**src/rtl/spi_master.sv**
```systemverilog
// spi_master: runs one 16-bit mode-0 SPI frame {addr, rw, byte} per start pulse.
// It drives sclk_pin, cs_pin and mosi_pin, and captures the read byte from the
// synchronized miso_pin.
module spi_master #(
  parameter int CLK_DIV = 5,
  parameter int CS_GAP  = 10
) (
  input  logic       clk,
  input  logic       rst_n,
  input  logic       start,
  input  logic       rw,
  input  logic [6:0] addr,
  input  logic [7:0] wdata,
  output logic       busy,
  output logic       done,
  output logic [7:0] rdata,
  output logic       sclk_pin,
  output logic       cs_pin,
  output logic       mosi_pin,
  input  logic       miso_pin
);

  // One counter serves the SCLK half-period and the CS gap, so it is sized for the larger of the two.
  localparam int CMAX = (CLK_DIV > CS_GAP) ? CLK_DIV : CS_GAP;
  localparam int CW   = (CMAX > 1) ? $clog2(CMAX) : 1;
  localparam logic [CW-1:0] DIV_LAST = CW'(CLK_DIV - 1);
  localparam logic [CW-1:0] GAP_LAST = CW'(CS_GAP - 1);

  typedef enum logic [2:0] {
    IDLE,
    SETUP,
    SHIFT,
    HOLD,
    GAP
  } state_t;

  state_t        state;
  logic [CW-1:0] cnt;
  logic [3:0]    bit_cnt;   // number of SCLK falling edges already produced
  logic [14:0]   tx_sr;     // frame bits still to be driven; frame[15] goes straight to mosi_pin
  logic [7:0]    rx_sr;
  logic          rw_q;
  logic [1:0]    miso_sync;

  // Two-flop synchronizer for the asynchronous miso_pin.
  always_ff @(posedge clk or negedge rst_n) begin
    if (!rst_n) miso_sync <= 2'b00;
    else        miso_sync <= {miso_sync[0], miso_pin};
  end

  // Transaction FSM; every pin and status output is registered here.
  always_ff @(posedge clk or negedge rst_n) begin
    if (!rst_n) begin
      state    <= IDLE;
      cnt      <= '0;
      bit_cnt  <= '0;
      tx_sr    <= '0;
      rx_sr    <= '0;
      rw_q     <= 1'b0;
      busy     <= 1'b0;
      done     <= 1'b0;
      rdata    <= '0;
      sclk_pin <= 1'b0;
      cs_pin   <= 1'b1;
      mosi_pin <= 1'b0;
    end else begin
      done <= 1'b0;
      case (state)
        IDLE: begin
          if (start) begin
            state    <= SETUP;
            busy     <= 1'b1;
            cs_pin   <= 1'b0;
            sclk_pin <= 1'b0;
            rw_q     <= rw;
            mosi_pin <= addr[6];
            tx_sr    <= {addr[5:0], rw, (rw ? 8'h00 : wdata)};
            cnt      <= '0;
            bit_cnt  <= '0;
          end
        end
        SETUP: begin
          if (cnt == DIV_LAST) begin
            cnt      <= '0;
            sclk_pin <= 1'b1;
            state    <= SHIFT;
          end else begin
            cnt <= cnt + 1'b1;
          end
        end
        SHIFT: begin
          if (cnt == DIV_LAST) begin
            cnt      <= '0;
            sclk_pin <= ~sclk_pin;
            if (!sclk_pin) begin
              // Rising edge: the second byte of a read is shifted in on rising edges 9..16.
              if (rw_q && bit_cnt[3]) rx_sr <= {rx_sr[6:0], miso_sync[1]};
            end else if (bit_cnt == 4'd15) begin
              // 16th falling edge: mosi_pin keeps frame[0] through HOLD.
              state <= HOLD;
            end else begin
              bit_cnt  <= bit_cnt + 4'd1;
              mosi_pin <= tx_sr[14];
              tx_sr    <= {tx_sr[13:0], 1'b0};
            end
          end else begin
            cnt <= cnt + 1'b1;
          end
        end
        HOLD: begin
          if (cnt == DIV_LAST) begin
            cnt      <= '0;
            cs_pin   <= 1'b1;
            mosi_pin <= 1'b0;
            state    <= GAP;
          end else begin
            cnt <= cnt + 1'b1;
          end
        end
        GAP: begin
          if (cnt == GAP_LAST) begin
            cnt   <= '0;
            state <= IDLE;
            busy  <= 1'b0;
            done  <= 1'b1;
            if (rw_q) rdata <= rx_sr;
          end else begin
            cnt <= cnt + 1'b1;
          end
        end
        default: state <= IDLE;
      endcase
    end
  end

endmodule

```
**config.mk**
```make
export PLATFORM = asap7
export DESIGN_NAME = spi_master
export DESIGN_NICKNAME = d
export VERILOG_FILES = /design/src/rtl/spi_master.sv
export SDC_FILE = /design/constraint.sdc
export NUM_CORES = 1
export LEC_CHECK = 0
export ABC_AREA = 1
export BUFFER_PORTS_ARGS = -buffer_cell BUFx2_ASAP7_75t_R
export CAP_MARGIN = 15
export CELL_PAD_IN_SITES_DETAIL_PLACEMENT = 1
export CELL_PAD_IN_SITES_GLOBAL_PLACEMENT = 1
export CORE_MARGIN = 1
export CORE_UTILIZATION = 40
export CORNER = BC
export CTS_CLUSTER_DIAMETER = 8
export DETAILED_ROUTE_END_ITERATION = 8
export PLACE_DENSITY_LB_ADDON = 0.1
export SLEW_MARGIN = 30
export SYNTH_ARGS = -nofsm -noshare
export SYNTH_HDL_FRONTEND = slang
export SYNTH_SLANG_ARGS = --single-unit
export TNS_END_PERCENT = 30
```
**constraint.sdc**
```tcl
# times in ps, capacitances in fF
create_clock -name clk -period 260 [get_ports clk]
set_input_delay 13 -clock clk [delete_from_list [all_inputs] [get_ports clk]]
set_output_delay 13 -clock clk [all_outputs]
set_load 2 [all_outputs]
```
==> metrics.cfg, run 1 <==
[grt]
grt_pass1_wl_mm = 1.51
grt_pass1_vias = 3186
grt_usage = 0.0692
grt.overflow.total = 0
grt_max_degree = 27

[synthesis]
synth_flop_cell = DFFASRHQNx1
synthCells = 348
synthTopCellsByCount = INVx1, DFFASRHQNx1, NAND2x1
ys_ff_latch = 50
yosysSeqAreaShare = 0.394
synth.top_cells.by_area = DFFASRHQNx1, NAND2x1, OAI21x1, NAND3x1, NOR2x1
async_flop_share = 1.00
synth_fa_ha_area_frac = 0
syn_avg_cell_area_um2 = 0.138
synth_cell_type_count = 27
netlist_area_um2 = 48.1
yosys.area_share.xor_xnor = 0
synth_top_area_frac = 0.394
synth_compound_area_frac = 0.170
yosys.area.top_type = DFFASRHQNx1
yosys.cell_count.top_type = INVx1
yosysWarningCount = 1
synthSimpleGateAreaFrac = 0.338
synth_comb_area_leader = simple AND/OR/NAND/NOR gates

[placement]
io_buffer_count = 32
gp_congestion = 0.567
post-dp-hpwl_um = 652
pre_cts_ws_ps = 28.1

[detailed_routing]
wl_per_cell_um = 1.67
vias = 3099
first_pass_iters = 2
drc = 0
drt-initial-drc-count = 49
final_antenna_net_count = 0
vias_per_cell = 5.81
finalWirelength_um = 891

[pwr]
p_comb_frac = 0.619
p_switching_mw = 0.777
total_power_mw = 1.49
p_seq_frac = 0.249
leakage_nw = 27.7
clkPwrFrac = 0.133
vdd_ir_drop_max_mv = 7.08
power_density_nw_per_um2 = 26500
switching_share = 0.520
p_int_mw = 0.717

[final_layout]
post_route_cells_drive_above_1_share = 0.267
fill_cells = 818
area_growth_pct = 17.4
utilization = 0.479
finish.net_count = 472
antenna_cells = 0

[timing]
hold_violations = 0
drv_slew = 0
timing.final.crit_share = 0.917
fmaxAchievable_mhz = 4190
worst_slew_pin_slew_ps = 96.9
whs_ps = 1.12
fin_setup_tns_ps = 0
setup_viol = 0
skew_ps = 3.52
maxSlewHeadroom = 0.697
rsz0062_at_grt = false
fin_crit_ps = 239
postLayoutSetupSlackWorst_ps = 21.5

[cts]
cts_htree_levels = 2
cts_root_buffer = BUFx4
cts_tree = done
clk_path_buf_depth = 2
cts.sinks = 50
post_cts.resized_instances = 0
cts_made_buffers = 5
clk_pin_slew_ps = 23
clk_latency_ps = 45

[setup_path]
path_buf_inv = 2
cp.required_ps = 291
worstSetupEndpointType = flop
worst-path-stages = 8
cp_max_fo = 19
cp.arrival_ps = 270
critical-path-top-delay-family = simple AND/OR/NAND/NOR gates
start_kind = flop
path_class = reg -> reg
slowest_stage = DFFASRHQNx1
reg2reg_depth = 8
worstSetupStartpoint = state[0]
cp_slowest_stage_delay_ps = 63
worstPathCellList = NAND2x2 -> NOR2x2 -> INVx3 -> OAI21x1 -> NOR2x2 -> BUFx6f -> NAND3x1 -> NAND2x2
regToRegStartpoint = state[0]

[min_path]
min_path_type = in -> reg
holdCritStartpoint = addr[3]
min_path_cells = 4

[die]
coreArea_um2 = 118
initial_core_util = 0.408
die_y_um = 13.0
io_pins = 33
rows = 40
die_area_um2 = 168
dieWidth_um = 13.0

[run_status]
status = finished clean

[run]
cap_violations = 0

-- area by class of cell --
type	instances	area, um2	share of cell area
repair buffers	61	4.67	0.0826
inverters	62	2.81	0.0498
clock inverters	1	0.0729	0.00129
multi-input cells	222	24.5	0.433
well taps	80	2.33	0.0413
clock buffers	7	0.977	0.0173
tie cells	50	2.19	0.0387
flip-flops and latches	50	19.0	0.336
-- registers in the layout, summed over array words and instances, names as in the netlist --
signal and count:
mosi_pin 1, rw_q 1, miso_sync 2, done 1, rdata 8, state 3
sclk_pin 1, bit_cnt 4, busy 1, tx_sr 15, cs_pin 1, rx_sr 8
cnt 4
-- metal layers --
metal / global-route usage / routed length, um / up-vias
M1: - / - / 1239
M2: 0.153 / 347 / 1747
M3: 0.151 / 473 / 89
M4: 0.0158 / 45 / 24
M5: 0.0171 / 25 / 0
M6: 0 / 0 / 0
M7: 0 / 0 / -
-- cells in the final DEF, fill, tap and decap left out --
cell | Yosys | layout
DFFASRHQNx1 | 50 | 50
BUFx2 | 3 | 54
BUFx6f | 2 | 2
BUFx12 | 0 | 2
NOR3x1 | 1 | 1
NOR3x2 | 1 | 1
AOI21x1 | 6 | 6
AND2x2 | 9 | 9
NAND3x2 | 4 | 4
NAND3x1 | 19 | 19
AO22x1 | 1 | 1
INVx3 | 3 | 4
NAND2x1 | 48 | 48
BUFx4 | 0 | 5
AO21x1 | 21 | 21
INVx1 | 58 | 58
OR3x1 | 1 | 1
OAI21x1 | 33 | 33
BUFx3 | 4 | 5
INVx2 | 1 | 1
AND3x1 | 13 | 13
NOR2x2 | 4 | 4
NAND2x2 | 15 | 15
AOI22x1 | 1 | 1
TIEHIx1 | 1 | 50
OA21x2 | 15 | 15
NOR2x1 | 30 | 30
-- power by group through the flow --
| stage | Combinational, mW | Clock (mW) | Sequential, mW |
|---|---|---|---|
| global route | 0.974 | 0.211 | 0.377 |
| detailed placement | 0.923 | 0 | 0.380 |
| global placement | 0.913 | 0 | 0.378 |
| CTS | 0.933 | 0.203 | 0.373 |
| finish | 0.925 | 0.198 | 0.372 |
| floorplan | 0.899 | 0 | 0.366 |
-- logic make-up (layout without fill, tap and decap cells) --
kind of cell,Yosys count,after routing
other cells,1,50
flops,50,50
buf+inv,75,131
simple gates,145,145
compound gates,77,77
-- per-stage QoR --
| step | cells | instance area (um2) |
|---|---|---|
| 5_1_grt | 533 | 56.5 |
| 4_1_cts | 533 | 56.5 |
| 2_1_floorplan | 397 | 50.2 |
| 6_report | 533 | 56.5 |
| 3_5_place_dp | 503 | 53.8 |
| 3_3_place_gp | 503 | 53.8 |
-- path summary, 6_finish.rpt --
path | end | slack, ps
max in group asynchronous | tx_sr[0] | 206
setup / recovery | tx_sr[0] | 21
min in group asynchronous | cs_pin | 7
setup reg to reg | tx_sr[0] | 21
hold / removal | tx_sr[12] | 1
hold reg to reg | miso_sync[1] | 30
-- worst min-delay path, cell delays in order --
cell and delay, ps:
BUFx2 10, OA21x2 18, NAND3x2 12, NAND2x2 6
-- repair_timing --
action | 4_1_cts | 5_1_grt
setup buffers | 0 | 0
hold endpoints to repair | 40 | 0
hold buffers | 22 | 0
(Power assumes the default switching activity.)
==> run 2, diff against run 1 <==
--- a/config.mk
+++ b/config.mk
@@ -5,7 +5,6 @@
 export SDC_FILE = /design/constraint.sdc
 export NUM_CORES = 1
 export LEC_CHECK = 0
-export ABC_AREA = 1
 export BUFFER_PORTS_ARGS = -buffer_cell BUFx2_ASAP7_75t_R
 export CAP_MARGIN = 15
 export CELL_PAD_IN_SITES_DETAIL_PLACEMENT = 1
==> metrics.cfg, run 2 <==
[timing]
fmaxAchievable_mhz = 4680  ; +12%
worst_slew_pin_slew_ps = 109  ; +11.8 ps
drv_slew = 0  ; unchanged
hold_violations = 0  ; unchanged
fin_crit_ps = 214  ; -24.9 ps
fin_setup_tns_ps = 0  ; unchanged
skew_ps = 4.59  ; +1.07 ps
maxSlewHeadroom = 0.660  ; -0.0369
setup_viol = 0  ; unchanged
timing.final.crit_share = 0.822  ; -0.0957
rsz0062_at_grt = false

[setup_path]
start_kind = flop
worstSetupEndpointType = flop
cp.arrival_ps = 244  ; -26 ps
slowest_stage = DFFASRHQNx1
path_class = reg -> reg
cp_slowest_stage_delay_ps = 58  ; -5 ps
cp_max_fo = 12  ; -7
cp.required_ps = 290  ; about the same
worstPathCellList = INVx2 -> AND4x2 -> BUFx3 -> NAND2x1 -> OR4x1 -> AOI21x1

[grt]
grt_usage = 0.0664  ; -0.00286
grt_pass1_vias = 2817  ; -12%
grt_max_degree = 33  ; +22%
grt.overflow.total = 0  ; unchanged
grt_pass1_wl_mm = 1.30  ; -14%

[synthesis]
synth_top_area_frac = 0.468  ; +0.0737
synth_flop_cell = DFFASRHQNx1
ys_ff_latch = 50  ; unchanged
yosys.area_share.xor_xnor = 0.00396  ; +0.00396
yosys.area.top_type = DFFASRHQNx1
async_flop_share = 1.00  ; unchanged
yosysWarningCount = 1  ; unchanged
synth_cell_type_count = 34  ; +26%
netlist_area_um2 = 40.5  ; -16%
synth_comb_area_leader = simple AND/OR/NAND/NOR gates
yosysSeqAreaShare = 0.468  ; +0.0737
synthCells = 285  ; -18%
synthTopCellsByCount = DFFASRHQNx1, INVx1, AOI21x1
synthSimpleGateAreaFrac = 0.260  ; -0.0785
syn_avg_cell_area_um2 = 0.142  ; +2.9%
yosys.cell_count.top_type = DFFASRHQNx1
synth_compound_area_frac = 0.180  ; +0.00957
synth_fa_ha_area_frac = 0  ; unchanged
synth.top_cells.by_area = DFFASRHQNx1, AOI21x1, AND2x2, OR3x1, AND4x1

[final_layout]
area_growth_pct = 18.9
post_route_cells_drive_above_1_share = 0.293  ; +0.0261
finish.net_count = 401  ; -15%
largest_register_ff_count = 15  ; unchanged
antenna_cells = 0  ; unchanged
fill_cells = 686  ; -16%
seq_area_um2 = 19.0  ; unchanged
multi_input_area_um2 = 18.0  ; -27%
largestRegisters = tx_sr: 15 flops, rdata: 8 flops, rx_sr: 8 flops
final_cell_mix = BUFx2, DFFASRHQNx1, TIEHIx1, INVx1, AOI21x1
regMostFlops = tx_sr
final_common_cell = BUFx2

[detailed_routing]
vias_per_cell = 6.28  ; +7.9%
wl_per_cell_um = 1.69  ; +0.80%
drt-initial-drc-count = 49  ; unchanged
drc = 0  ; unchanged
final_antenna_net_count = 0  ; unchanged
finalWirelength_um = 765  ; -14%
vias = 2849  ; -8.1%
first_pass_iters = 2  ; unchanged

[run_status]
status = finished clean

[die]
dieWidth_um = 12.1  ; -6.9%
initial_core_util = 0.417  ; +0.00898
die_area_um2 = 146  ; -13%
die_y_um = 12.1  ; -6.9%
coreArea_um2 = 97.1  ; -18%
rows = 36  ; -10%
io_pins = 33  ; unchanged

[cts]
clk_pin_slew_ps = 37  ; +14 ps
clk_latency_ps = 44  ; about the same
cts_tree = done
cts.sinks = 50  ; unchanged
clk_path_buf_depth = 2  ; unchanged
post_cts.resized_instances = 0  ; unchanged
cts_hold_buf = 16  ; -27%
cts_root_buffer = BUFx2
cts_htree_levels = 2  ; unchanged
cts_made_buffers = 5  ; unchanged
post-cts-setup-buffers = 0  ; unchanged

[run]
cap_violations = 0  ; unchanged

[min_path]
min_path_type = in -> reg

[placement]
gp_congestion = 0.496  ; -13%
post-dp-hpwl_um = 555  ; -15%
io_buffer_count = 32  ; unchanged

[pwr]
p_seq_frac = 0.398  ; +0.149
p_int_mw = 0.579  ; -19%
clkPwrFrac = 0.139  ; +0.006
p_switching_mw = 0.450  ; -42%
power_density_nw_per_um2 = 21400  ; -19%
leakage_nw = 22.9  ; -17%
switching_share = 0.437  ; -0.0830
p_comb_frac = 0.463  ; -0.156
total_power_mw = 1.03  ; -31%
vdd_ir_drop_max_mv = 5.20  ; -27%

run 2: cell types whose count changed after synthesis, moves of 13 or more:
cell	change
NOR2x1	-21
AOI21x1	+26
AND4x1	+17
NAND2x1	-36
AND2x2	+14
INVx1	-19
OAI21x1	-29
OR3x1	+21
NAND2x2	-13
NAND3x1	-18
run 2: area by class of cell:
| type | count | area share |
|---|---|---|
| clock buffers | 5 | 0.00756 |
| clock inverters | 3 | 0.0106 |
| inverters | 41 | 0.0378 |
| multi-input cells | 176 | 0.373 |
| flip-flops and latches | 50 | 0.393 |
| well taps | 72 | 0.0436 |
| tie cells | 50 | 0.0454 |
| repair buffers | 57 | 0.0887 |
run 2: power groups by stage:
stage	sequential [mW]	combinational (mW)	clock, mW
after global routing	0.414	0.503	0.153
final	0.409	0.477	0.143
after CTS	0.410	0.478	0.148
after detailed placement	0.417	0.472	0
after floorplan	0.394	0.451	0
after global placement	0.416	0.470	0
run 2: path summary, 6_finish.rpt:
path | from | to | slack [ps] | cells after the start
max in group asynchronous | rst_n | bit_cnt[1] | 200 | 5
min in group asynchronous | rst_n | cs_pin | 6 | 5
worst min-delay path | rw | rw_q | 2 | 3
worst max-delay path | cnt[2] | rx_sr[4] | 46 | 6
worst max register to register | cnt[2] | rx_sr[4] | 46 | 6
worst min register to register | miso_sync[0] | miso_sync[1] | 34 | 1
run 2: routing by layer:
metal | vias to the layer above | GRT usage | share of wire | wire length, um
M4 | 21 | 0.0176 | 0.067 | 51
M6 | 0 | 0 | 0 | 0
M1 | 1109 | - | - | -
M5 | 0 | 0.0182 | 0.029 | 22
M2 | 1591 | 0.149 | 0.40 | 308
M3 | 128 | 0.138 | 0.50 | 382
M7 | - | 0 | 0 | 0
run 2: logic make-up after synthesis:
family,after synthesis
other,1
AND/OR/NAND/NOR,109
buffers and inverters,58
XOR/XNOR,1
flip-flops,50
AO/OA/AOI/OAI,66
run 2: critical path: cells and delay by family, from the launching register on:
family	cells	cell delay (ps)
and+or+nand+nor	3	87
DFF	1	58
buffers and inverters	2	36
AOI/OAI and AO/OA	1	15
run 2: per-stage QoR:
stage	hold slack (ps)	utilization	instances	instance area, um2	worst slack (ps)
final	2.31	0.496	454	48.2	46.3
after global routing	0.560	0.496	454	48.2	41.6
after CTS	0.385	0.495	453	48.1	48.7
after detailed placement	14.1	0.474	429	46.1	54.2
after global placement	14.1	0.474	429	46.1	56.5
after floorplan	-12.8	-	334	42.7	70.4
==> run 3, diff against run 2 <==
==> constraint.sdc (replaced) <==
# times in ps, capacitances in fF
create_clock -name clk -period 180 [get_ports clk]
set_input_delay 9 -clock clk [delete_from_list [all_inputs] [get_ports clk]]
set_output_delay 9 -clock clk [all_outputs]
set_load 2 [all_outputs]
==> metrics.cfg, run 3 (synthesized netlist as in run 2, its figures left out) <==
[setup_path]
start_kind = flop
path_class = reg -> reg
worstPathCellList = AND4x2 -> BUFx6f -> NAND2x1 -> OR4x1 -> BUFx6f -> AOI21x1
worstSetupEndpointType = flop
cp_slowest_stage_delay_ps = 58  ; about the same
cp.arrival_ps = 212  ; -31 ps
slowest_stage = DFFASRHQNx1
cp.required_ps = 209  ; -81 ps
cp_max_fo = 8  ; -4
path_common_cell = BUFx6f

[timing]
maxSlewHeadroom = 0.827  ; +0.167
setup_viol = 23  ; +23
whs_ps = 2.86  ; +0.549 ps
skew_ps = 5.34  ; +0.745 ps
hold_violations = 0  ; unchanged
fin_crit_ps = 183  ; -30.4 ps
postLayoutSetupSlackWorst_ps = -3.26  ; -49.6 ps
fmaxAchievable_mhz = 5460  ; +17%
drv_slew = 0  ; unchanged
worst_slew_pin_slew_ps = 55.3  ; -53.3 ps
rsz0062_at_grt = true
timing.final.crit_share = 1.02  ; +0.196
fin_setup_tns_ps = -47.8  ; -47.8 ps

[detailed_routing]
vias = 2944  ; +3.3%
wl_m2_um = 324  ; +5.2%
first_pass_iters = 3  ; +1
wl_m4_um = 45  ; -12%
vias_per_cell = 6.05  ; -3.7%
finalWirelength_um = 817  ; +6.8%
drc = 0  ; unchanged
wl_m3_um = 430  ; +13%
wl_per_cell_um = 1.68  ; -0.44%
final_antenna_net_count = 0  ; unchanged
drt-initial-drc-count = 85  ; +73%

[die]
io_pins = 33  ; unchanged
rows = 36  ; unchanged
initial_core_util = 0.417  ; unchanged
die_area_um2 = 146  ; unchanged
die_y_um = 12.1  ; unchanged
dieWidth_um = 12.1  ; unchanged
coreArea_um2 = 97.1  ; unchanged

[grt]
grt_usage = 0.0707  ; +0.00433
grt_pass1_vias = 3002  ; +6.6%
grt_pass1_wl_mm = 1.38  ; +6.2%
grt_max_degree = 35  ; +6.1%
grt.overflow.total = 0  ; unchanged

[pwr]
vdd_ir_drop_max_mv = 10.1  ; +95%
total_power_mw = 1.68  ; +64%
leakage_nw = 28.0  ; +23%
power_density_nw_per_um2 = 32400  ; +52%

[final_layout]
finish.net_count = 434  ; +8.2%
post_route_cells_drive_above_1_share = 0.366  ; +0.0731
antenna_cells = 0  ; unchanged
area_growth_pct = 28.2
largest_register_ff_count = 15  ; unchanged
final_common_cell = BUFx2
stdcell_count = 487  ; +7.3%
utilization = 0.535  ; +0.0386
final_cell_area_um2 = 51.9  ; +7.8%
largestRegisters = tx_sr: 15 flops, rdata: 8 flops, rx_sr: 8 flops
regMostFlops = tx_sr
final_cell_mix = BUFx2, DFFASRHQNx1, TIEHIx1, INVx1, AOI21x1

[cts]
clk_path_buf_depth = 2  ; unchanged
cts_root_buffer = BUFx2
clk_pin_slew_ps = 37  ; about the same
cts_made_buffers = 5  ; unchanged
cts_tree = done
clk_latency_ps = 43  ; about the same
cts_htree_levels = 2  ; unchanged
cts.sinks = 50  ; unchanged

[run]
cap_violations = 0  ; unchanged

[placement]
pre_cts_ws_ps = -7.94  ; -62.2 ps
post-dp-hpwl_um = 598  ; +7.7%
place_area_um2 = 48.4  ; +5.1%
dp.cells = 451  ; +5.1%
io_buffer_count = 32  ; unchanged
gp_congestion = 0.524  ; +5.7%

[min_path]
min_path_type = in -> reg

[run_status]
violations = setup timing
status = finished, violations left

==> run 3: final timing paths <==
kind                               from            to  slack, ps  depth (start not counted)
min in group asynchronous         rst_n     tx_sr[13]          8                          5
hold / removal                 wdata[5]      tx_sr[5]          3                          5
hold reg to reg            miso_sync[0]  miso_sync[1]         32                          1
setup / recovery                 cnt[1]      rx_sr[4]         -3                          6
setup reg to reg                 cnt[1]      rx_sr[4]         -3                          6
max in group asynchronous         rst_n        cs_pin        128                          5
==> run 3: final cells by class <==
| type | count | area, um2 |
|---|---|---|
| timing repair buffer | 90 | 7.74 |
| clock buffer | 6 | 0.539 |
| inverter | 41 | 1.85 |
| multi-input combinational | 176 | 18.4 |
| fill | 709 | 45.2 |
| tie | 50 | 2.19 |
| tap | 72 | 2.10 |
| sequential | 50 | 19.0 |
| clock inverter | 2 | 0.190 |
==> run 3: layer usage <==
metal / share of wire / vias up / track usage
M1: - / 1174 / -
M2: 0.40 / 1655 / 0.158
M3: 0.53 / 98 / 0.151
M4: 0.055 / 17 / 0.0174
M5: 0.021 / 0 / 0.0163
M6: 0 / 0 / 0
M7: 0 / - / 0
==> run 3: critical path: cells and delay by family (launching register included) <==
| family | cells | cell delay (ps) |
|---|---|---|
| simple gates | 3 | 67 |
| compound gates | 1 | 9 |
| flops | 1 | 58 |
| buf+inv | 2 | 32 |
==> run 3: power by group <==
group | switching, mW | internal, mW
Clock | 0.144 | 0.0726
Combinational | 0.458 | 0.437
Sequential | 0.0873 | 0.485
==> run 3: what timing repair did <==
action,in CTS,in global routing
gates resized for setup,9,5
pin swaps,7,4
hold buffers,17,0
hold endpoints to repair,27,0
setup buffers,4,7
setup endpoints to repair,37,37
